This run uses the ASAP7 PDK with modified .lib files. The gates' delay, capacitance and power values were changed, so the results differ from those of the original ASAP7. The other PDK files (.lef, .gds, wire RC) are unchanged.

<file path="src/rtl/ctrl_pipe_pkg.sv">
// rtl/ctrl_pipe_pkg.sv - shared opcode, func, ALU, pc_source and shift encodings for the control pipe
package ctrl_pipe_pkg;

    localparam logic [5:0] OP_RTYPE = 6'h00;
    localparam logic [5:0] OP_BGEZ  = 6'h01;
    localparam logic [5:0] OP_J     = 6'h02;
    localparam logic [5:0] OP_JAL   = 6'h03;
    localparam logic [5:0] OP_BEQ   = 6'h04;
    localparam logic [5:0] OP_BNE   = 6'h05;
    localparam logic [5:0] OP_BGTZ  = 6'h07;
    localparam logic [5:0] OP_ADDI  = 6'h08;
    localparam logic [5:0] OP_ADDIU = 6'h09;
    localparam logic [5:0] OP_SLTI  = 6'h0A;
    localparam logic [5:0] OP_ANDI  = 6'h0C;
    localparam logic [5:0] OP_ORI   = 6'h0D;
    localparam logic [5:0] OP_LUI   = 6'h0F;
    localparam logic [5:0] OP_LW    = 6'h23;
    localparam logic [5:0] OP_SW    = 6'h2B;

    localparam logic [5:0] F_SLL  = 6'h00;
    localparam logic [5:0] F_SRL  = 6'h02;
    localparam logic [5:0] F_SRA  = 6'h03;
    localparam logic [5:0] F_JR   = 6'h08;
    localparam logic [5:0] F_ADD  = 6'h20;
    localparam logic [5:0] F_ADDU = 6'h21;
    localparam logic [5:0] F_SUB  = 6'h22;
    localparam logic [5:0] F_SUBU = 6'h23;
    localparam logic [5:0] F_AND  = 6'h24;
    localparam logic [5:0] F_OR   = 6'h25;
    localparam logic [5:0] F_XOR  = 6'h26;
    localparam logic [5:0] F_NOR  = 6'h27;
    localparam logic [5:0] F_SLT  = 6'h2A;

    typedef enum logic [3:0] {
        ALU_NOP  = 4'd0,
        ALU_ADD  = 4'd1,
        ALU_SUB  = 4'd2,
        ALU_AND  = 4'd3,
        ALU_OR   = 4'd4,
        ALU_XOR  = 4'd5,
        ALU_NOR  = 4'd6,
        ALU_SLT  = 4'd7,
        ALU_SLL  = 4'd8,
        ALU_SRL  = 4'd9,
        ALU_SRA  = 4'd10,
        ALU_ADDU = 4'd11,
        ALU_SUBU = 4'd12
    } alu_op_e;

    typedef enum logic [1:0] {
        PC_SEQ  = 2'b00,
        PC_JR   = 2'b01,
        PC_JUMP = 2'b11
    } pc_src_e;

    // Shift field: register shift by shamt, or LUI's shift-by-16 of the immediate.
    localparam logic [1:0] SHIFT_NONE = 2'b00;
    localparam logic [1:0] SHIFT_REG  = 2'b01;
    localparam logic [1:0] SHIFT_LUI  = 2'b10;

    // Width-independent part of the control bundle carried down the pipe.
    typedef struct packed {
        logic       alusrc;
        logic [1:0] shift;
        logic       signextend;
        logic       readmem;
        logic       writemem;
        logic       regwrite;
        logic       memtoreg;
        logic       link;
    } ctrl_t;

endpackage

</file>
<file path="src/rtl/ctrl_decode.sv">
// rtl/ctrl_decode.sv - combinational opcode/func decoder producing the ID control bundle
module ctrl_decode
    import ctrl_pipe_pkg::*;
#(
    parameter int ALUOP_W  = 4,
    parameter int REG_W    = 5,
    parameter int LINK_REG = 31
) (
    input  logic               id_valid,
    input  logic [5:0]         opcode,
    input  logic [5:0]         func,
    input  logic [REG_W-1:0]   rs,
    input  logic [REG_W-1:0]   rt,
    input  logic [REG_W-1:0]   rd,
    output logic [ALUOP_W-1:0] aluop,
    output ctrl_t              ctrl,
    output logic [REG_W-1:0]   dst,
    output logic [1:0]         pc_source,
    output logic               branch,
    output logic               illegal,
    output logic [REG_W-1:0]   rs_read,
    output logic [REG_W-1:0]   rt_read
);

    alu_op_e          alu;
    logic [REG_W-1:0] dst_raw;
    logic             uses_rs;
    logic             uses_rt;

    // Decode table; an unknown op collapses back to the all-zero NOP bundle.
    always_comb begin
        alu       = ALU_NOP;
        ctrl      = '0;
        dst_raw   = '0;
        pc_source = PC_SEQ;
        branch    = 1'b0;
        illegal   = 1'b0;
        uses_rs   = 1'b0;
        uses_rt   = 1'b0;
        if (id_valid) begin
            case (opcode)
                OP_RTYPE: begin
                    ctrl.regwrite = 1'b1;
                    dst_raw       = rd;
                    uses_rs       = 1'b1;
                    uses_rt       = 1'b1;
                    case (func)
                        F_ADD:  alu = ALU_ADD;
                        F_ADDU: alu = ALU_ADDU;
                        F_SUB:  alu = ALU_SUB;
                        F_SUBU: alu = ALU_SUBU;
                        F_AND:  alu = ALU_AND;
                        F_OR:   alu = ALU_OR;
                        F_XOR:  alu = ALU_XOR;
                        F_NOR:  alu = ALU_NOR;
                        F_SLT:  alu = ALU_SLT;
                        F_SLL, F_SRL, F_SRA: begin
                            alu        = (func == F_SLL) ? ALU_SLL :
                                         (func == F_SRL) ? ALU_SRL : ALU_SRA;
                            ctrl.shift = SHIFT_REG;
                            uses_rs    = 1'b0;
                        end
                        F_JR: begin
                            pc_source     = PC_JR;
                            branch        = 1'b1;
                            ctrl.regwrite = 1'b0;
                            uses_rt       = 1'b0;
                        end
                        default: illegal = 1'b1;
                    endcase
                end
                OP_ADDI, OP_ADDIU, OP_SLTI: begin
                    alu             = (opcode == OP_ADDI)  ? ALU_ADD :
                                      (opcode == OP_ADDIU) ? ALU_ADDU : ALU_SLT;
                    ctrl.alusrc     = 1'b1;
                    ctrl.signextend = 1'b1;
                    ctrl.regwrite   = 1'b1;
                    dst_raw         = rt;
                    uses_rs         = 1'b1;
                end
                OP_ANDI, OP_ORI: begin
                    alu           = (opcode == OP_ANDI) ? ALU_AND : ALU_OR;
                    ctrl.alusrc   = 1'b1;
                    ctrl.regwrite = 1'b1;
                    dst_raw       = rt;
                    uses_rs       = 1'b1;
                end
                OP_LUI: begin
                    alu           = ALU_SLL;
                    ctrl.shift    = SHIFT_LUI;
                    ctrl.alusrc   = 1'b1;
                    ctrl.regwrite = 1'b1;
                    dst_raw       = rt;
                end
                OP_LW: begin
                    alu             = ALU_ADD;
                    ctrl.alusrc     = 1'b1;
                    ctrl.signextend = 1'b1;
                    ctrl.readmem    = 1'b1;
                    ctrl.memtoreg   = 1'b1;
                    ctrl.regwrite   = 1'b1;
                    dst_raw         = rt;
                    uses_rs         = 1'b1;
                end
                OP_SW: begin
                    alu             = ALU_ADD;
                    ctrl.alusrc     = 1'b1;
                    ctrl.signextend = 1'b1;
                    ctrl.writemem   = 1'b1;
                    uses_rs         = 1'b1;
                    uses_rt         = 1'b1;
                end
                OP_BEQ, OP_BNE, OP_BGTZ, OP_BGEZ: begin
                    alu             = ALU_SUB;
                    branch          = 1'b1;
                    ctrl.signextend = 1'b1;
                    uses_rs         = 1'b1;
                    uses_rt         = (opcode == OP_BEQ) || (opcode == OP_BNE);
                end
                OP_J: pc_source = PC_JUMP;
                OP_JAL: begin
                    pc_source     = PC_JUMP;
                    ctrl.regwrite = 1'b1;
                    ctrl.link     = 1'b1;
                    dst_raw       = REG_W'(LINK_REG);
                end
                default: illegal = 1'b1;
            endcase
        end
        if (illegal) begin
            alu       = ALU_NOP;
            ctrl      = '0;
            dst_raw   = '0;
            pc_source = PC_SEQ;
            branch    = 1'b0;
            uses_rs   = 1'b0;
            uses_rt   = 1'b0;
        end
    end

    // Unread source ports report register 0, which never matches a hazard destination.
    assign aluop   = ALUOP_W'(alu);
    assign dst     = ctrl.regwrite ? dst_raw : '0;
    assign rs_read = uses_rs ? rs : '0;
    assign rt_read = uses_rt ? rt : '0;

endmodule

</file>
<file path="src/rtl/ctrl_pipe.sv">
// rtl/ctrl_pipe.sv - ID decode plus ID/EX, EX/MEM, MEM/WB control stages with load-use stall
module ctrl_pipe
    import ctrl_pipe_pkg::*;
#(
    parameter int ALUOP_W    = 4,
    parameter int REG_W      = 5,
    parameter int LOAD_DELAY = 1,
    parameter int LINK_REG   = 31
) (
    input  logic               clk,
    input  logic               rst,
    input  logic               id_valid,
    input  logic [5:0]         opcode,
    input  logic [5:0]         func,
    input  logic [REG_W-1:0]   rs,
    input  logic [REG_W-1:0]   rt,
    input  logic [REG_W-1:0]   rd,
    input  logic               flush,
    input  logic               freeze,
    output logic [1:0]         id_pc_source,
    output logic               id_branch,
    output logic               id_illegal,
    output logic               hazard_stall,
    output logic [ALUOP_W-1:0] ex_aluop,
    output logic               ex_alusrc,
    output logic [1:0]         ex_shift,
    output logic               ex_signextend,
    output logic [REG_W-1:0]   ex_dst,
    output logic               mem_readmem,
    output logic               mem_writemem,
    output logic               wb_regwrite,
    output logic               wb_memtoreg,
    output logic               wb_link,
    output logic [REG_W-1:0]   wb_dst
);

    localparam logic [2:0] LOAD_RELOAD = 3'(LOAD_DELAY - 1);

    logic [ALUOP_W-1:0] dec_aluop;
    ctrl_t              dec_ctrl;
    logic [REG_W-1:0]   dec_dst;
    logic [REG_W-1:0]   rs_read;
    logic [REG_W-1:0]   rt_read;

    ctrl_t              ex_ctrl;
    logic               mem_regwrite;
    logic               mem_memtoreg;
    logic               mem_link;
    logic [REG_W-1:0]   mem_dst;
    logic [2:0]         stall_cnt;
    logic               hazard_hit;
    logic               flush_now;

    ctrl_decode #(
        .ALUOP_W  (ALUOP_W),
        .REG_W    (REG_W),
        .LINK_REG (LINK_REG)
    ) u_decode (
        .id_valid  (id_valid),
        .opcode    (opcode),
        .func      (func),
        .rs        (rs),
        .rt        (rt),
        .rd        (rd),
        .aluop     (dec_aluop),
        .ctrl      (dec_ctrl),
        .dst       (dec_dst),
        .pc_source (id_pc_source),
        .branch    (id_branch),
        .illegal   (id_illegal),
        .rs_read   (rs_read),
        .rt_read   (rt_read)
    );

    // Only the live EX register is compared; rs_read/rt_read are 0 for unread ports.
    assign hazard_hit   = ex_ctrl.readmem && (ex_dst != '0) &&
                          ((rs_read == ex_dst) || (rt_read == ex_dst));
    // A frozen pipe ignores flush, so it cannot cancel a pending stall.
    assign flush_now    = flush && !freeze;
    assign hazard_stall = ((stall_cnt != 3'd0) || hazard_hit) && !flush_now;

    assign ex_alusrc     = ex_ctrl.alusrc;
    assign ex_shift      = ex_ctrl.shift;
    assign ex_signextend = ex_ctrl.signextend;

    // Stage registers and stall counter: freeze holds all, flush/stall bubble EX only.
    always_ff @(posedge clk or posedge rst) begin
        if (rst) begin
            ex_aluop     <= ALUOP_W'(ALU_NOP);
            ex_ctrl      <= '0;
            ex_dst       <= '0;
            mem_readmem  <= 1'b0;
            mem_writemem <= 1'b0;
            mem_regwrite <= 1'b0;
            mem_memtoreg <= 1'b0;
            mem_link     <= 1'b0;
            mem_dst      <= '0;
            wb_regwrite  <= 1'b0;
            wb_memtoreg  <= 1'b0;
            wb_link      <= 1'b0;
            wb_dst       <= '0;
            stall_cnt    <= 3'd0;
        end else if (!freeze) begin
            if (flush_now || hazard_stall) begin
                ex_aluop <= ALUOP_W'(ALU_NOP);
                ex_ctrl  <= '0;
                ex_dst   <= '0;
            end else begin
                ex_aluop <= dec_aluop;
                ex_ctrl  <= dec_ctrl;
                ex_dst   <= dec_dst;
            end
            mem_readmem  <= ex_ctrl.readmem;
            mem_writemem <= ex_ctrl.writemem;
            mem_regwrite <= ex_ctrl.regwrite;
            mem_memtoreg <= ex_ctrl.memtoreg;
            mem_link     <= ex_ctrl.link;
            mem_dst      <= ex_dst;
            wb_regwrite  <= mem_regwrite;
            wb_memtoreg  <= mem_memtoreg;
            wb_link      <= mem_link;
            wb_dst       <= mem_dst;
            if (flush_now) begin
                stall_cnt <= 3'd0;
            end else if (stall_cnt != 3'd0) begin
                stall_cnt <= stall_cnt - 3'd1;
            end else if (hazard_hit) begin
                stall_cnt <= LOAD_RELOAD;
            end
        end
    end

endmodule

</file>
<file path="config.mk">
export PLATFORM = asap7
export DESIGN_NAME = ctrl_pipe
export DESIGN_NICKNAME = d
export VERILOG_FILES = /design/src/rtl/ctrl_pipe_pkg.sv /design/src/rtl/ctrl_decode.sv /design/src/rtl/ctrl_pipe.sv
export SDC_FILE = /design/constraint.sdc
export NUM_CORES = 1
export LEC_CHECK = 0
export ABC_AREA = 1
export BUFFER_PORTS_ARGS = -buffer_cell BUFx4_ASAP7_75t_R
export CORE_UTILIZATION = 47
export CORNER = TC
export DETAILED_ROUTE_END_ITERATION = 7
export HOLD_SLACK_MARGIN = 5.0
export PLACE_DENSITY_LB_ADDON = 0.1
export SKIP_CTS_REPAIR_TIMING = 1
export SLEW_MARGIN = 25
export SYNTH_ARGS = -nofsm -noshare
export SYNTH_HDL_FRONTEND = slang
export SYNTH_SLANG_ARGS = --single-unit
export TC_NLDM_LIB_FILES = /design/modified/asap7sc7p5t_AO_RVT_TT_nldm_211120.lib /design/modified/asap7sc7p5t_INVBUF_RVT_TT_nldm_220122.lib /design/modified/asap7sc7p5t_OA_RVT_TT_nldm_211120.lib /design/modified/asap7sc7p5t_SIMPLE_RVT_TT_nldm_211120.lib /design/modified/asap7sc7p5t_SEQ_RVT_TT_nldm_220123.lib
</file>
<file path="constraint.sdc">
# times in ps, capacitances in fF
create_clock -name clk -period 1040 [get_ports clk]
set_clock_uncertainty 20 [all_clocks]
set_input_delay 52 -clock clk [delete_from_list [all_inputs] [get_ports clk]]
set_output_delay 52 -clock clk [all_outputs]
set_load 10 [all_outputs]
</file>
<file path="asap7_excerpts/config.mk">
# From asap7/config.mk (excerpt)
# A value set with ?= is a default, which the design's own settings replace.
export DONT_USE_CELLS          = *x1p*_ASAP7* *xp*_ASAP7*
export DONT_USE_CELLS          += SDF* ICG*
export IO_PLACER_H             ?= M4
export IO_PLACER_V             ?= M5
export MIN_ROUTING_LAYER       ?= M2
export MIN_CLK_ROUTING_LAYER   ?= M4
export MAX_ROUTING_LAYER       ?= M7
</file>
<file path="asap7_excerpts/tech.lef">
# From asap7/lef/asap7_tech_1x_201209.lef (excerpt)
LAYER M1
  TYPE ROUTING ;
  DIRECTION VERTICAL ;
  PITCH 0.036 ;
  WIDTH 0.018 ;
END M1
LAYER M2
  TYPE ROUTING ;
  DIRECTION HORIZONTAL ;
  WIDTH 0.018 ;
  PITCH 0.045 0.036 ;
END M2
LAYER M3
  TYPE ROUTING ;
  DIRECTION VERTICAL ;
  PITCH 0.036 ;
  WIDTH 0.018 ;
END M3
LAYER M4
  TYPE ROUTING ;
  DIRECTION HORIZONTAL ;
  PITCH 0.048 ;
  WIDTH 0.024 ;
END M4
LAYER M5
  TYPE ROUTING ;
  DIRECTION VERTICAL ;
  PITCH 0.048 ;
  WIDTH 0.024 ;
END M5
LAYER M6
  TYPE ROUTING ;
  DIRECTION HORIZONTAL ;
  PITCH 0.064 ;
  WIDTH 0.032 ;
END M6
LAYER M7
  TYPE ROUTING ;
  DIRECTION VERTICAL ;
  PITCH 0.064 ;
  WIDTH 0.032 ;
  TYPE ROUTING ;
  DIRECTION VERTICAL ;
END M7
# From asap7/lef/asap7sc7p5t_28_R_1x_220121a.lef (excerpt)
SITE asap7sc7p5t
  CLASS CORE ;
  SIZE 0.054 BY 0.270 ;
END asap7sc7p5t
</file>
<file path="asap7_excerpts/setRC.tcl">
# From asap7/setRC.tcl (excerpt)
# Resistance in kohm and capacitance in fF, per um of wire. Final timing uses extracted values instead.
set_layer_rc -layer M2 -resistance 4.62311E-02 -capacitance 1.84542E-01
set_layer_rc -layer M3 -resistance 3.63251E-02 -capacitance 1.53955E-01
set_layer_rc -layer M4 -resistance 2.03083E-02 -capacitance 1.89434E-01
set_layer_rc -layer M5 -resistance 1.93005E-02 -capacitance 1.71593E-01
set_layer_rc -layer M6 -resistance 1.18619E-02 -capacitance 1.76146E-01
set_layer_rc -layer M7 -resistance 1.25311E-02 -capacitance 1.47030E-01
set_wire_rc -signal -resistance 3.23151E-02 -capacitance 1.73323E-01
set_wire_rc -clock -resistance 5.13971E-02 -capacitance 1.44549E-01
</file>
<file path="asap7_excerpts/modified/cells.lib">
/* modified .lib: these are not the original PDK's values */
/* Excerpt of the modified library that the flow read. It holds, for a selection of cell families,
   the type with the most total area after synthesis (run 1). It also covers part of the worst setup
   path after layout (run 1). Delay tables are given for some arcs of that path, cut to the rows and
   columns near its slews and loads. Of an arc's conditions, only those that set its delay on the
   path are kept. The other tables are samples, cut to their first index points. All files have the
   units and conditions of the first. Other cells, attributes and tables are omitted. */
/* /design/modified/asap7sc7p5t_AO_RVT_TT_nldm_211120.lib (modified) */
library (asap7sc7p5t_AO_RVT_TT_nldm_211120) {
  delay_model : table_lookup;
  capacitive_load_unit (1,ff);
  leakage_power_unit : "1pW";
  time_unit : "1ps";
  voltage_unit : "1V";
  nom_voltage : 0.7;
  lu_table_template (delay_template_7x7_x1) {
    variable_1 : input_net_transition;
    variable_2 : total_output_net_capacitance;
  }
  cell (AO21x1_ASAP7_75t_R) {
    area : 0.08748;
    leakage_power () {
      value : 124.973;
    }
    pin (Y) {
      direction : output;
      function : "(A1 * A2) + (B)";
    }
    pin (A1) {
      direction : input;
      capacitance : 0.656109;
    }
    pin (A2) {
      direction : input;
      capacitance : 0.672624;
    }
    pin (B) {
      direction : input;
      capacitance : 0.67347;
    }
  }
  cell (AOI21x1_ASAP7_75t_R) {
    area : 0.11664;
    pin (Y) {
      direction : output;
      function : "(!A1 * !B) + (!A2 * !B)";
      timing () {
        related_pin : "A2";
        timing_sense : negative_unate;
        timing_type : combinational;
        cell_rise (delay_template_7x7_x1) {
          index_1 ("10, 20, 40, 80");
          index_2 ("5.76, 11.52");
          values ( \
            "37.2221, 63.7329", \
            "40.4537, 66.9608", \
            "46.7918, 73.3179", \
            "58.2664, 86.165" \
          );
        }
      }
    }
    pin (A1) {
      direction : input;
      capacitance : 1.31277;
    }
    pin (A2) {
      direction : input;
      capacitance : 1.13668;
    }
    pin (B) {
      direction : input;
      capacitance : 1.33856;
    }
  }
}
/* /design/modified/asap7sc7p5t_INVBUF_RVT_TT_nldm_220122.lib (modified) */
library (asap7sc7p5t_INVBUF_RVT_TT_nldm_211120) {
  lu_table_template (delay_template_7x7_x1) {
    variable_1 : input_net_transition;
    variable_2 : total_output_net_capacitance;
  }
  cell (BUFx2_ASAP7_75t_R) {
    area : 0.0729;
    leakage_power () {
      value : 222.374;
    }
    pin (Y) {
      direction : output;
      function : "A";
    }
    pin (A) {
      direction : input;
      capacitance : 0.416738;
    }
  }
  cell (BUFx4_ASAP7_75t_R) {
    area : 0.10206;
    pin (Y) {
      direction : output;
      function : "A";
      timing () {
        related_pin : "A";
        timing_sense : positive_unate;
        timing_type : combinational;
        cell_rise (delay_template_7x7_x1) {
          index_1 ("5, 10");
          index_2 ("2.88, 5.76, 11.52");
          values ( \
            "35.638, 41.3753, 51.1635", \
            "38.1132, 44.1024, 53.7522" \
          );
        }
      }
    }
    pin (A) {
      direction : input;
      capacitance : 0.420226;
    }
  }
  cell (INVx1_ASAP7_75t_R) {
    area : 0.04374;
    leakage_power () {
      value : 64.4601;
    }
    pin (Y) {
      direction : output;
      function : "!A";
    }
    pin (A) {
      direction : input;
      capacitance : 0.539337;
    }
  }
  cell (INVx5_ASAP7_75t_R) {
    area : 0.10206;
    pin (Y) {
      direction : output;
      function : "!A";
      timing () {
        related_pin : "A";
        timing_sense : negative_unate;
        timing_type : combinational;
        cell_fall (delay_template_7x7_x1) {
          index_1 ("40, 80, 160");
          index_2 ("5.76, 11.52, 23.04");
          values ( \
            "21.9539, 30.5336, 43.2836", \
            "28.8267, 40.6884, 58.322", \
            "37.8642, 54.0361, 78.4772" \
          );
        }
      }
    }
    pin (A) {
      direction : input;
      capacitance : 2.52952;
    }
  }
}
/* /design/modified/asap7sc7p5t_OA_RVT_TT_nldm_211120.lib (modified) */
library (asap7sc7p5t_OA_RVT_TT_nldm_211120) {
  lu_table_template (delay_template_7x7_x1) {
    variable_1 : input_net_transition;
    variable_2 : total_output_net_capacitance;
  }
  cell (OAI21x1_ASAP7_75t_R) {
    area : 0.11664;
    leakage_power () {
      value : 247.95;
    }
    pin (Y) {
      direction : output;
      function : "(!A1 * !A2) + (!B)";
      timing () {
        related_pin : "A1";
        timing_sense : negative_unate;
        timing_type : combinational;
        cell_rise (delay_template_7x7_x1) {
          index_1 ("5, 10");
          index_2 ("0.72, 1.44, 2.88");
          values ( \
            "18.0803, 23.0675, 32.9651", \
            "20.735, 25.7722, 35.7324" \
          );
        }
      }
    }
    pin (A1) {
      direction : input;
      capacitance : 1.19027;
    }
    pin (A2) {
      direction : input;
      capacitance : 1.01917;
    }
    pin (B) {
      direction : input;
      capacitance : 1.33824;
    }
  }
}
/* /design/modified/asap7sc7p5t_SIMPLE_RVT_TT_nldm_211120.lib (modified) */
library (asap7sc7p5t_SIMPLE_RVT_TT_nldm_211120) {
  lu_table_template (delay_template_7x7_x1) {
    variable_1 : input_net_transition;
    variable_2 : total_output_net_capacitance;
  }
  power_lut_template (power_template_7x7_x1) {
    variable_1 : input_transition_time;
    variable_2 : total_output_net_capacitance;
  }
  cell (AND2x2_ASAP7_75t_R) {
    area : 0.08748;
    leakage_power () {
      value : 331.027;
    }
    pin (Y) {
      direction : output;
      function : "(A * B)";
      timing () {
        related_pin : "A";
        timing_sense : positive_unate;
        timing_type : combinational;
        cell_rise (delay_template_7x7_x1) {
          index_1 ("5, 10");
          index_2 ("1.44, 2.88, 5.76");
          values ( \
            "24.3308, 28.8174, 36.6124", \
            "25.8474, 30.3205, 38.1455" \
          );
        }
      }
    }
    pin (A) {
      direction : input;
      capacitance : 0.492993;
    }
    pin (B) {
      direction : input;
      capacitance : 0.536848;
    }
  }
  cell (NAND2x1_ASAP7_75t_R) {
    area : 0.08748;
    leakage_power () {
      value : 150.539;
    }
    pin (Y) {
      direction : output;
      function : "(!A) + (!B)";
      timing () {
        related_pin : "B";
        timing_sense : negative_unate;
        timing_type : combinational;
        cell_fall (delay_template_7x7_x1) {
          index_1 ("20, 40, 80");
          index_2 ("0.72, 1.44");
          values ( \
            "12.0546, 15.4684", \
            "15.2264, 19.9411", \
            "18.8577, 25.2377" \
          );
        }
      }
      internal_power () {
        related_pin : "B";
        rise_power (power_template_7x7_x1) {
          index_1 ("5, 10, 20");
          index_2 ("0.72, 1.44, 2.88");
          values ( \
            "0.139604, 0.145158, 0.149656", \
            "0.134112, 0.138463, 0.143496", \
            "0.128679, 0.13199, 0.137004" \
          );
        }
      }
    }
    pin (A) {
      direction : input;
      capacitance : 0.990183;
    }
    pin (B) {
      direction : input;
      capacitance : 0.990331;
    }
  }
  cell (NOR2x1_ASAP7_75t_R) {
    area : 0.08748;
    leakage_power () {
      value : 180.538;
    }
    pin (Y) {
      direction : output;
      function : "(!A * !B)";
      internal_power () {
        related_pin : "B";
        rise_power (power_template_7x7_x1) {
          index_1 ("5, 10, 20");
          index_2 ("0.72, 1.44, 2.88");
          values ( \
            "0.127725, 0.130229, 0.132027", \
            "0.123676, 0.127528, 0.128596", \
            "0.120896, 0.122948, 0.125228" \
          );
        }
      }
    }
    pin (A) {
      direction : input;
      capacitance : 1.13154;
    }
    pin (B) {
      direction : input;
      capacitance : 1.14941;
    }
  }
  cell (NOR2x2_ASAP7_75t_R) {
    area : 0.1458;
    pin (Y) {
      direction : output;
      function : "(!A * !B)";
      timing () {
        related_pin : "B";
        timing_sense : negative_unate;
        timing_type : combinational;
        cell_rise (delay_template_7x7_x1) {
          index_1 ("10, 20, 40");
          index_2 ("2.88, 5.76");
          values ( \
            "15.1906, 22.0065", \
            "18.8918, 25.7095", \
            "24.1849, 32.9798" \
          );
        }
      }
    }
    pin (A) {
      direction : input;
      capacitance : 2.18179;
    }
    pin (B) {
      direction : input;
      capacitance : 2.31744;
    }
  }
  cell (OR2x2_ASAP7_75t_R) {
    area : 0.08748;
    leakage_power () {
      value : 186.231;
    }
    pin (Y) {
      direction : output;
      function : "(A) + (B)";
      timing () {
        related_pin : "A";
        timing_sense : positive_unate;
        timing_type : combinational;
        cell_rise (delay_template_7x7_x1) {
          index_1 ("5, 10, 20");
          index_2 ("1.44, 2.88");
          values ( \
            "25.7923, 30.4954", \
            "28.2516, 32.9769", \
            "32.9458, 37.6101" \
          );
        }
      }
    }
    pin (A) {
      direction : input;
      capacitance : 0.385105;
    }
    pin (B) {
      direction : input;
      capacitance : 0.395781;
    }
  }
  cell (TIEHIx1_ASAP7_75t_R) {
    area : 0.04374;
    leakage_power () {
      value : 0.99959;
    }
    pin (H) {
      direction : output;
      function : "1";
    }
  }
  cell (XOR2x2_ASAP7_75t_R) {
    area : 0.16038;
    leakage_power () {
      value : 354.157;
    }
    pin (Y) {
      direction : output;
      function : "(A * !B) + (!A * B)";
      timing () {
        related_pin : "A";
        timing_sense : negative_unate;
        timing_type : combinational;
        when : "B";
        cell_rise (delay_template_7x7_x1) {
          index_1 ("10, 20");
          index_2 ("1.44, 2.88");
          values ( \
            "44.2755, 49.2599", \
            "48.5409, 53.4721" \
          );
        }
      }
    }
    pin (A) {
      direction : input;
      capacitance : 0.764295;
    }
    pin (B) {
      direction : input;
      capacitance : 0.806786;
    }
  }
}
/* /design/modified/asap7sc7p5t_SEQ_RVT_TT_nldm_220123.lib (modified) */
library (asap7sc7p5t_SEQ_RVT_TT_nldm_220123) {
  lu_table_template (delay_template_7x7) {
    variable_1 : input_net_transition;
    variable_2 : total_output_net_capacitance;
  }
  power_lut_template (passive_power_template_7x1) {
    variable_1 : input_transition_time;
  }
  cell (DFFASRHQNx1_ASAP7_75t_R) {
    area : 0.37908;
    leakage_power () {
      value : 415.519;
    }
    pin (QN) {
      direction : output;
      function : "IQN";
      timing () {
        related_pin : "CLK";
        timing_sense : non_unate;
        timing_type : rising_edge;
        cell_rise (delay_template_7x7) {
          index_1 ("5, 10, 20");
          index_2 ("0.72, 1.44");
          values ( \
            "81.0319, 89.2267", \
            "83.7569, 91.949", \
            "89.0584, 97.2779" \
          );
        }
      }
    }
    pin (CLK) {
      direction : input;
      capacitance : 0.453641;
      internal_power () {
        when : "(!D * !RESETN * !SETN * !QN)";
        rise_power (passive_power_template_7x1) {
          index_1 ("5, 10, 20");
          values ( \
            "0.149528, 0.1479, 0.145168" \
          );
        }
      }
    }
    pin (D) {
      direction : input;
      capacitance : 0.550445;
    }
    pin (RESETN) {
      direction : input;
      capacitance : 0.724994;
    }
    pin (SETN) {
      direction : input;
      capacitance : 1.05786;
    }
    ff (IQN,IQNN) {
      clear : "!SETN";
      clocked_on : "CLK";
      next_state : "!D";
      preset : "!RESETN";
    }
  }
}
</file>
# results with the modified .lib
== The excerpt's cells in the synthesized netlist (run 1) ==
Instances and area
  DFFASRHQNx1: number 37, area 14.026 µm²
  NOR2x1: number 71, area 6.211 µm²
  NAND2x1: number 52, area 4.549 µm²
  AO21x1: number 30, area 2.624 µm²
  INVx1: number 57, area 2.493 µm²
  XOR2x2: number 7, area 1.123 µm²
  NOR2x2: number 7, area 1.021 µm²
  AOI21x1: number 7, area 0.816 µm²
  AND2x2: number 9, area 0.787 µm²
  BUFx2: number 10, area 0.729 µm²
  OAI21x1: number 6, area 0.700 µm²
  OR2x2: number 3, area 0.262 µm²
  INVx5: number 1, area 0.102 µm²
  TIEHIx1: number 1, area 0.044 µm²
  types not in the excerpt (19): number 79, area 10.673 µm²
  total: number 377, area 46.160 µm²

== Slew, load and delay along the final worst setup path (run 1) ==
Loads are pin plus wire capacitance. Wire resistance can move a delay away from a plain table lookup.
Start of the path
  path kind: in2out
  input arrival: 52.0 ps
Arcs
  BUFx4: timing arc A to Y, transitions rise to rise, wire delay to the input 0.0 ps, input slew 0.1 ps, output load 4.77 fF, arc delay 36.6 ps
  NOR2x2: timing arc A to Y, transitions rise to fall, wire delay to the input 0.4 ps, input slew 26.8 ps, output load 10.23 fF, arc delay 35.9 ps
  NAND3x2: timing arc A to Y, transitions fall to rise, wire delay to the input 1.5 ps, input slew 52.1 ps, output load 6.92 fF, arc delay 44.1 ps
  INVx5: timing arc A to Y, transitions rise to fall, wire delay to the input 0.8 ps, input slew 54.0 ps, output load 9.46 fF, arc delay 30.2 ps
  NAND2x1: timing arc B to Y, transitions fall to rise, wire delay to the input 0.5 ps, input slew 37.7 ps, output load 2.53 fF, arc delay 32.1 ps
  NOR2x1: timing arc A to Y, transitions rise to fall, wire delay to the input 0.1 ps, input slew 38.2 ps, output load 1.42 fF, arc delay 25.2 ps
  NAND3x1: timing arc A to Y, transitions fall to rise, wire delay to the input 0.1 ps, input slew 25.2 ps, output load 3.43 fF, arc delay 33.0 ps
  NAND2x2: timing arc B to Y, transitions rise to fall, wire delay to the input 0.3 ps, input slew 56.0 ps, output load 5.31 fF, arc delay 29.2 ps
  NOR2x2: timing arc B to Y, transitions fall to rise, wire delay to the input 0.4 ps, input slew 36.5 ps, output load 3.25 fF, arc delay 24.3 ps
  NAND2x1: timing arc B to Y, transitions rise to fall, wire delay to the input 0.2 ps, input slew 30.1 ps, output load 0.86 fF, arc delay 14.4 ps
  XOR2x2: timing arc A to Y, transitions fall to rise, wire delay to the input 0.1 ps, input slew 16.3 ps, output load 1.19 fF, arc delay 46.1 ps
  NOR2x1: timing arc A to Y, transitions rise to fall, wire delay to the input 0.1 ps, input slew 16.6 ps, output load 1.34 fF, arc delay 17.6 ps
  NAND3x1: timing arc A to Y, transitions fall to rise, wire delay to the input 0.1 ps, input slew 18.6 ps, output load 1.01 fF, arc delay 18.4 ps
  NAND2x1: timing arc A to Y, transitions rise to fall, wire delay to the input 0.0 ps, input slew 26.8 ps, output load 1.47 fF, arc delay 16.8 ps
  AOI21x1: timing arc A2 to Y, transitions fall to rise, wire delay to the input 0.2 ps, input slew 21.1 ps, output load 7.58 fF, arc delay 48.7 ps
  NOR2x1: timing arc B to Y, transitions rise to fall, wire delay to the input 1.1 ps, input slew 89.3 ps, output load 0.69 fF, arc delay 24.4 ps
  BUFx4: timing arc A to Y, transitions fall to fall, wire delay to the input 0.1 ps, input slew 25.9 ps, output load 10.14 fF, arc delay 62.3 ps
End of the path
  data arrival time: 598.2 ps
  required time: 968.0 ps
  setup slack: 369.8 ps

# results with the modified .lib
==> results of run 1 <==
[logic make-up after synthesis]
| logic type | synth area share, % |
|---|---|
| AOI/OAI and AO/OA | 13.0 |
| other | 0.0948 |
| xor gates and xnor gates | 3.57 |
| and+or+nand+nor | 42.7 |
| DFF | 30.4 |
| buffers and inverters | 10.2 |
[state kept, by name, indices dropped and copies added, names as in the netlist]
| register | cells |
|---|---|
| mem_link | 1 |
| ex_ctrl | 4 |
| mem_regwrite | 1 |
| stall_cnt | 3 |
| ex_alusrc | 1 |
| ex_aluop | 4 |
| mem_dst | 5 |
| ex_dst | 5 |
| mem_readmem | 1 |
| wb_memtoreg | 1 |
| wb_link | 1 |
| wb_dst | 5 |
| mem_writemem | 1 |
| wb_regwrite | 1 |
| ex_shift | 2 |
| ex_signextend | 1 |
[final cells by class]
type | instances | area (um2)
fill | 553 | 40.1
sequential | 37 | 14.0
timing repair buffer | 67 | 6.95
clock buffer | 8 | 0.933
inverter | 63 | 2.93
multi-input combinational | 259 | 27.4
tap | 72 | 2.10
tie | 37 | 1.62
[power by group through the flow]
stage                     registers [uW]  clock network [uW]  logic, uW
final                               13.8                28.8       26.4
after global routing                13.8                30.6       27.8
after CTS                           13.8                29.1       25.6
after detailed placement            14.3                   0       25.6
after global placement              14.3                   0       25.4
after floorplan                     14.2                   0       20.2
[metal layers]
metal / GRT usage (%) / vias to the layer above / routed length (um)
M6: 0 / 0 / 0
M3: 17.0 / 123 / 437
M2: 15.4 / 1682 / 291
M5: 2.28 / 0 / 35
M7: 0 / - / 0
M1: - / 1319 / -
M4: 1.97 / 39 / 52
[worst min path at each step]
stage | start | endpoint | slack (ps) | cells past startpoint
6_report | rt[0] | ex_dst[0]$_DFFE_PP0N_ | 9 | 4
5_1_grt | rt[0] | ex_dst[0]$_DFFE_PP0N_ | 5 | 4
3_5_place_dp | stall_cnt[2]$_DFFE_PP0P_ | stall_cnt[2]$_DFFE_PP0P_ | 80 | 1
4_1_cts | flush | stall_cnt[1]$_DFFE_PP0P_ | -17 | 3
3_3_place_gp | stall_cnt[2]$_DFFE_PP0P_ | stall_cnt[2]$_DFFE_PP0P_ | 78 | 1
2_1_floorplan | flush | stall_cnt[1]$_DFFE_PP0P_ | 43 | 2
[through the flow]
| step | util (%) | power (uW) | hold slack (ps) | setup slack (ps) |
|---|---|---|---|---|
| global route | 58.2 | 72.3 | 5.04 | 341 |
| CTS | 57.3 | 68.5 | -17.4 | 367 |
| global placement | 56.3 | 39.7 | 78.2 | 360 |
| detailed placement | 56.3 | 39.9 | 80.3 | 346 |
| floorplan | - | 34.4 | 43.1 | 426 |
| finish | 58.2 | 69.0 | 9.43 | 370 |
[synth_stat cells]
cell and instances:
BUFx3 1, OR4x1 1, OAI21x1 6, BUFx2 10, NAND3x1 18, BUFx6f 5
AO32x1 3, OR5x1 1, INVx2 4, NAND3x2 2, NOR2x2 7, INVx3 1
INVx1 57, AO21x1 30, AND3x1 9, NOR3x1 5, NAND2x2 7, OA21x2 5
TIEHIx1 1, BUFx12f 1, XOR2x2 7, OR3x1 3, INVx5 1, DFFASRHQNx1 37
XOR2x1 3, NOR2x1 71, AOI21x1 7, AND2x2 9, AND4x1 2, NAND2x1 52
OR2x2 3, AO221x1 7, AND5x1 1
[critical path, stage by stage]
cell	delay, ps
BUFx4	37
NOR2x2	36
NAND3x2	44
INVx5	30
NAND2x1	32
NOR2x1	25
NAND3x1	33
NAND2x2	29
NOR2x2	24
NAND2x1	14
XOR2x2	46
NOR2x1	18
NAND3x1	18
NAND2x1	17
AOI21x1	49
NOR2x1	24
BUFx4	62
==> impl_metrics.ini, run 1 <==
[run_status]
status = finished clean

[timing]
rsz0062_at_grt = false
slew_headroom_pct = 31.5
fin_crit_sh_pct = 64.4
tns_ps = 0
fin_crit_ps = 670
fmax_mhz = 1490
slew_viol_final = 0
worstMarginPinSlew_ps = 219
finalHoldViolations = 0
setup-violations-final = 0

[logic_synthesis]
ys_types = 33
synth_top_area_share_pct = 30.4
synth_cells = 377
synth_warnings = 1
yosys-top-cells-area = DFFASRHQNx1 (30%), NOR2x1 (13%), NAND2x1 (9.9%)
yosysTopAreaCell = DFFASRHQNx1
ys_ff_latch = 37
syn_avg_cell_area_um2 = 0.122
ys_seq_area_share_pct = 30.4
netlist_area_um2 = 46.2

[cts]
numClockSinks = 37
clockBufferDepth = 2
cts_tree = done
cts_root_buf = BUFx2
clkLatencyLatePin_ps = 79
htreeDepth = 2
path_clk_slew_ps = 47
numCtsBuffers = 5

[pwr]
power.switching_uw = 32.1
p_leak_uw = 0.0744
internal_power_uw = 36.8
pwr-share-comb_pct = 38.3
clockPowerShare_pct = 41.7
ir_drop_uv = 510
swShare_pct = 46.5
pwr_density_cell_nw_per_um2 = 1230
p_seq_share_pct = 20.0

[critical_path]
reg2reg_to = ex_dst[3]$_DFFE_PP0N_
cp.required_ps = 968
arrival_ps = 598
criticalPathCategory = in2out
worst-path-max-fanout = 11
worstRegToRegCells = 10
critPathCapture = hazard_stall
start_kind = input pin
critPathLaunch = opcode[4]
rrSetupSlack_ps = 539
r2r_start = ex_dst[0]$_DFFE_PP0N_
end_kind = output pin

[die]
rows = 36
num_io_pins = 60
die_x_um = 11.9
core_area_um2 = 96.1
die_h_um = 11.9
start_util_pct = 48.1
dieArea_um2 = 142

[detailed_routing]
first_pass_iters = 3
wl_per_cell_um = 1.50
ant_nets = 0
drt-initial-drc-count = 33
wl_um = 816
drc = 0
viasPerCell = 5.83
num_vias = 3163

[grt]
grt_overflow = 0
grt_use_total_pct = 7.57
grt_first_pass_wirelength_um = 1390
grt_pass1_vias = 3164
grt_max_degree = 40

[worst_hold_path]
holdCritPathClass = in2reg

[placed_design]
portBuffers = 59
placed_area_um2 = 54.1
dp_cells = 527
dp_hpwl_um = 686
gp_congestion = 0.537

[finish]
drive_gt1_share_pct = 26.1
finalNonFillerCells = 543
final_nets = 502
area_delta_synth_final_pct = 21.2
final_common_cell = NOR2x1
num_antenna_cells = 0
postLayoutCellArea_um2 = 55.9
final_cell_mix = NOR2x1 (71), BUFx4 (60), INVx1 (55), NAND2x1 (52)

[run]
maxCapViolCount = 0
Power figures use the tool's default switching activity.
==> inputs of run 2 (changes only) <==
==> constraint.sdc (replaced) <==
# times in ps, capacitances in fF
create_clock -name clk -period 656 [get_ports clk]
set_clock_uncertainty 20 [all_clocks]
set_input_delay 32.8 -clock clk [delete_from_list [all_inputs] [get_ports clk]]
set_output_delay 32.8 -clock clk [all_outputs]
set_load 10 [all_outputs]
# results with the modified .lib
==> impl_metrics.ini, run 2 (synthesized netlist as in run 1, its figures left out) <==
[pwr]
pwr_density_cell_nw_per_um2 = 1710
ir_drop_uv = 739
p_leak_uw = 0.0760

[grt]
grt_use_total_pct = 7.79
grt_pass1_vias = 3213
grt_first_pass_wirelength_um = 1430
grt_max_degree = 40
grt_overflow = 0

[detailed_routing]
viasPerCell = 5.80
drt-initial-drc-count = 55
drc = 0
wl_per_cell_um = 1.52
wl_um = 849
num_vias = 3230
first_pass_iters = 2
ant_nets = 0

[critical_path]
arrival_ps = 560
cpPeakStageDelay_ps = 62
crit_family = simple AND/OR/NAND/NOR gates
criticalPathCategory = in2out
worst-path-buf-inv = 5
rrSetupSlack_ps = 169
critPathSlowestCell = BUFx4
cp_common_cell = NOR2x1
cp_cell_sequence = BUFx4, INVx1, NOR2x1, INVx1, AOI21x1, NOR2x1, INVx1, NOR2x1, NOR2x1, NAND3x1, XOR2x1, NOR2x1, NAND3x1, NAND2x1, AOI21x1, NOR2x1, BUFx4
worst-path-max-fanout = 7
cp.required_ps = 603
start_kind = input pin
end_kind = output pin

[finish]
final_cell_mix = NOR2x1 (71), BUFx4 (59), INVx1 (55), NAND2x1 (52)
final_common_cell = NOR2x1
area_delta_synth_final_pct = 22.8
final_nets = 516
drive_gt1_share_pct = 28.2
largest_registers = ex_dst (5), mem_dst (5), wb_dst (5)
num_antenna_cells = 0

[worst_hold_path]
holdCritPathClass = in2reg

[timing]
whs_ps = 9.48
slew_headroom_pct = 34.8
fin_ws_ps = 42.8
worstMarginPinSlew_ps = 209
tns_ps = 0
finalHoldViolations = 0
rsz0062_at_grt = false
fmax_mhz = 1630
fin_crit_ps = 613
setup-violations-final = 0
fin_crit_sh_pct = 93.5
slew_viol_final = 0

[die]
core_area_um2 = 96.1
dieArea_um2 = 142
num_io_pins = 60
die_x_um = 11.9
die_h_um = 11.9
start_util_pct = 48.1
rows = 36

[placed_design]
portBuffers = 59
dp_hpwl_um = 704
gp_congestion = 0.555
place_ws_ps = 15.8

[cts]
clkLatencyLatePin_ps = 81
cts_tree = done
numClockSinks = 37
htreeDepth = 2
clockBufferDepth = 2
cts_root_buf = BUFx2
path_clk_slew_ps = 55
numCtsBuffers = 5

[run]
maxCapViolCount = 0

[run_status]
status = finished clean
## run 2: power breakdown
part           leakage [uW]  internal, uW  switching [uW]
registers           0.00748          20.8           0.969
clock network      0.000878          9.46            22.7
logic                0.0676          14.0            29.1
## run 2: worst reg2reg max path, stage by stage (launching register included)
cell,delay [ps]
DFFASRHQNx1,119
INVx1,46
XOR2x2,61
NOR2x1,18
NAND3x1,25
NAND2x1,16
AOI21x1,49
NAND3x2,26
BUFx3,50
OAI21x1,29
## run 2: cell type report
| type | count | area, um2 |
|---|---|---|
| clock buffer | 5 | 0.365 |
| clock inverter | 3 | 0.233 |
| fill | 548 | 39.4 |
| inverter | 63 | 2.93 |
| multi-input combinational | 259 | 27.4 |
| sequential | 37 | 14.0 |
| tap | 72 | 2.10 |
| tie | 37 | 1.62 |
| timing repair buffer | 81 | 8.05 |
## run 2: final timing paths
check,start,end,cells past startpoint
setup reg to reg,ex_dst[0]$_DFFE_PP0N_,ex_ctrl[3]$_DFFE_PP0N_,9
hold reg to reg,stall_cnt[2]$_DFFE_PP0P_,stall_cnt[2]$_DFFE_PP0P_,1
hold / removal,flush,stall_cnt[1]$_DFFE_PP0P_,5
max in group asynchronous,rst,ex_dst[2]$_DFFE_PP0N_,7
min in group asynchronous,rst,mem_link$_DFFE_PP0N_,6
setup / recovery,opcode[3],hazard_stall,17
## run 2: metrics by stage
stage | power (uW) | cells | area [um2] | utilization (%)
finish | 97.1 | 557 | 56.7 | 59.0
global route | 102 | 557 | 56.7 | 59.0
CTS | 95.2 | 538 | 54.9 | 57.2
detailed placement | 63.6 | 530 | 54.3 | 56.6
global placement | 63.3 | 530 | 54.3 | 56.6
floorplan | 54.5 | 413 | 47.7 | -
## run 2: per-layer routing
metal  vias to the layer above  wire [um]  track usage (%)
M7                           -          0                0
M6                           0          0                0
M5                           0         40             2.88
M4                          42         56             1.76
M3                         139        454             17.1
M2                        1702        298             16.1
M1                        1347          -                -
==> inputs of run 3 (changes only) <==
--- a/config.mk
+++ b/config.mk
@@ -16,5 +16,7 @@
 export SLEW_MARGIN = 25
 export SYNTH_ARGS = -nofsm -noshare
 export SYNTH_HDL_FRONTEND = slang
+export SYNTH_HIERARCHICAL = 1
+export SYNTH_MINIMUM_KEEP_SIZE = 0
 export SYNTH_SLANG_ARGS = --single-unit
 export TC_NLDM_LIB_FILES = /design/modified/asap7sc7p5t_AO_RVT_TT_nldm_211120.lib /design/modified/asap7sc7p5t_INVBUF_RVT_TT_nldm_220122.lib /design/modified/asap7sc7p5t_OA_RVT_TT_nldm_211120.lib /design/modified/asap7sc7p5t_SIMPLE_RVT_TT_nldm_211120.lib /design/modified/asap7sc7p5t_SEQ_RVT_TT_nldm_220123.lib
# results with the modified .lib
==> impl_metrics.ini, run 3 <==
[logic_synthesis]
synth_top_area_share_pct = 29.4
yosys.area_share.simple_pct = 40.1
synth-compound-area-share_pct = 15.9
yosysTopAreaCell = DFFASRHQNx1
netlist_area_um2 = 50.2
dominantRegCellSynth = DFFASRHQNx1
synth_common_cells = NOR2x1 (65), INVx1 (48), DFFASRHQNx1 (39)
synthAdderAreaFrac_pct = 0
synth_warnings = 33
synth_most_common_cell = NOR2x1
ys_types = 38
syn_avg_cell_area_um2 = 0.131
synth_comb_area_leader = simple AND/OR/NAND/NOR gates
yosys-top-cells-area = DFFASRHQNx1 (29%), NOR2x1 (11%), AO21x1 (6.1%)
synth_cells = 382
ys_ff_latch = 39
synth_xor_area_share_pct = 3.37
synthArstFlopShare_pct = 100
ys_seq_area_share_pct = 29.4

[cts]
clockBufferDepth = 2
cts_root_buf = BUFx2
numClockSinks = 39
cts_tree = done
htreeDepth = 2
clkLatencyLatePin_ps = 80
numCtsBuffers = 5
path_clk_slew_ps = 54

[pwr]
pwr_density_cell_nw_per_um2 = 1960
p_leak_uw = 0.0792
ir_drop_uv = 1120
total_power_uw = 116

[worst_hold_path]
holdCritPathClass = in2async

[critical_path]
cp_common_cell = NAND2x2
start_kind = input pin
worstRegToRegCells = 8
critPathSlowestCell = BUFx4
reg2reg_to = ex_ctrl[1]$_DFFE_PP0N_
cp.required_ps = 603
rrSetupSlack_ps = 221
cpPeakStageDelay_ps = 59
arrival_ps = 564
criticalPathCategory = in2out
end_kind = output pin
r2r_start = ex_dst[1]$_DFFE_PP0N_
worst-path-max-fanout = 13
cp_cell_sequence = BUFx4, NOR2x2, NAND3x2, INVx8, NAND2x2, NOR2x2, NAND2x2, NAND2x2, NOR3x2, XNOR2x2, NOR2x1, NAND3x1, NAND2x1, AOI21x1, NOR2x1, BUFx4

[timing]
worstMarginPinSlew_ps = 172
fin_crit_ps = 617
setup-violations-final = 0
rsz0062_at_grt = false
fin_crit_sh_pct = 94.1
slew_headroom_pct = 46.4
fmax_mhz = 1620
tns_ps = 0
slew_viol_final = 0
finalHoldViolations = 0

[grt]
grt_pass1_vias = 3126
grt_max_degree = 40
grtUsagem4_pct = 1.64
grt_first_pass_wirelength_um = 1460
grt_overflow = 0
grt_use_total_pct = 7.26
use_m2_pct = 15.7
use_m3_pct = 15.8
gr-max-usage-layer = M3

[detailed_routing]
wl_per_cell_um = 1.56
viasPerCell = 5.89
num_vias = 3234
drc = 0
wl_um = 857
ant_nets = 0
first_pass_iters = 2
drt-initial-drc-count = 53

[finish]
final_cell_mix = NOR2x1 (65), BUFx4 (60), INVx1 (46), DFFASRHQNx1 (39), TIEHIx1 (39)
num_antenna_cells = 0
area_delta_synth_final_pct = 17.3
final_nets = 506
final_common_cell = NOR2x1
num-fill-cells = 615
drive_gt1_share_pct = 34.9

[die]
die_h_um = 12.3
rows = 37
num_io_pins = 60
start_util_pct = 49.0
dieArea_um2 = 152
die_x_um = 12.3
core_area_um2 = 102

[placed_design]
portBuffers = 59
dp_hpwl_um = 701
gp_congestion = 0.503

[run]
maxCapViolCount = 0

[run_status]
status = finished clean
[run 3: stage by stage]
step           std cells  hold slack (ps)  util, %  cell area, um2  worst slack, ps
6_report             549             8.05     57.5            58.9             38.9
5_1_grt              549             6.64     57.5            58.9             13.5
4_1_cts              541            -31.5     56.7            58.1             38.7
3_5_place_dp         533             72.6     56.0            57.4             25.6
3_3_place_gp         533             73.3     56.0            57.4             33.9
2_1_floorplan        420             31.2        -            51.9             73.5
[run 3: power breakdown]
part / internal (uW) / leakage [uW] / switching, uW
Sequential: 24.2 / 0.00813 / 2.00
Combinational: 15.5 / 0.0701 / 39.7
Clock: 11.6 / 0.000976 / 22.7
Total: 51.3 / 0.0792 / 64.3
[run 3: worst max path at each step]
stage               slack, ps  cells after the start                  endpoint  startpoint
finish                     39                     16              hazard_stall   opcode[4]
global route               14                     16              hazard_stall   opcode[4]
CTS                        39                     16              hazard_stall   opcode[4]
detailed placement         26                     18  stall_cnt[1]$_DFFE_PP0P_   opcode[4]
global placement           34                     18  stall_cnt[1]$_DFFE_PP0P_   opcode[4]
floorplan                  73                     19   ex_aluop[0]$_DFFE_PP0N_   opcode[0]
[run 3: per-layer routing]
layer	wire length, um	share of wire [%]	up-vias
M4	49	5.7	37
M6	0	0	0
M5	35	4.1	0
M3	453	53	115
M2	318	37	1757
M1	-	-	1325
M7	0	0	-
[run 3: cell type report]
cell class	instances	area, um2	area share [%]
Clock buffer	6	0.467	0.792
Inverter	54	2.62	4.45
Multi-Input combinational cell	264	29.8	50.6
Timing Repair Buffer	71	7.22	12.2
Sequential cell	39	14.8	25.1
Tie cell	39	1.71	2.90
Tap cell	74	2.16	3.66
Clock inverter	2	0.160	0.272
[run 3: cell families after synthesis]
family	after synthesis
buf+inv	78
simple gates	178
other cells	1
flops	39
compound gates	76
xor+xnor	10
[run 3: worst max-delay path: cells and delay by family]
family / cells / cell delay, ps
buffers and inverters: 3 / 127
and+or+nand+nor: 11 / 311
AOI/OAI and AO/OA: 1 / 37
xor gates and xnor gates: 1 / 45
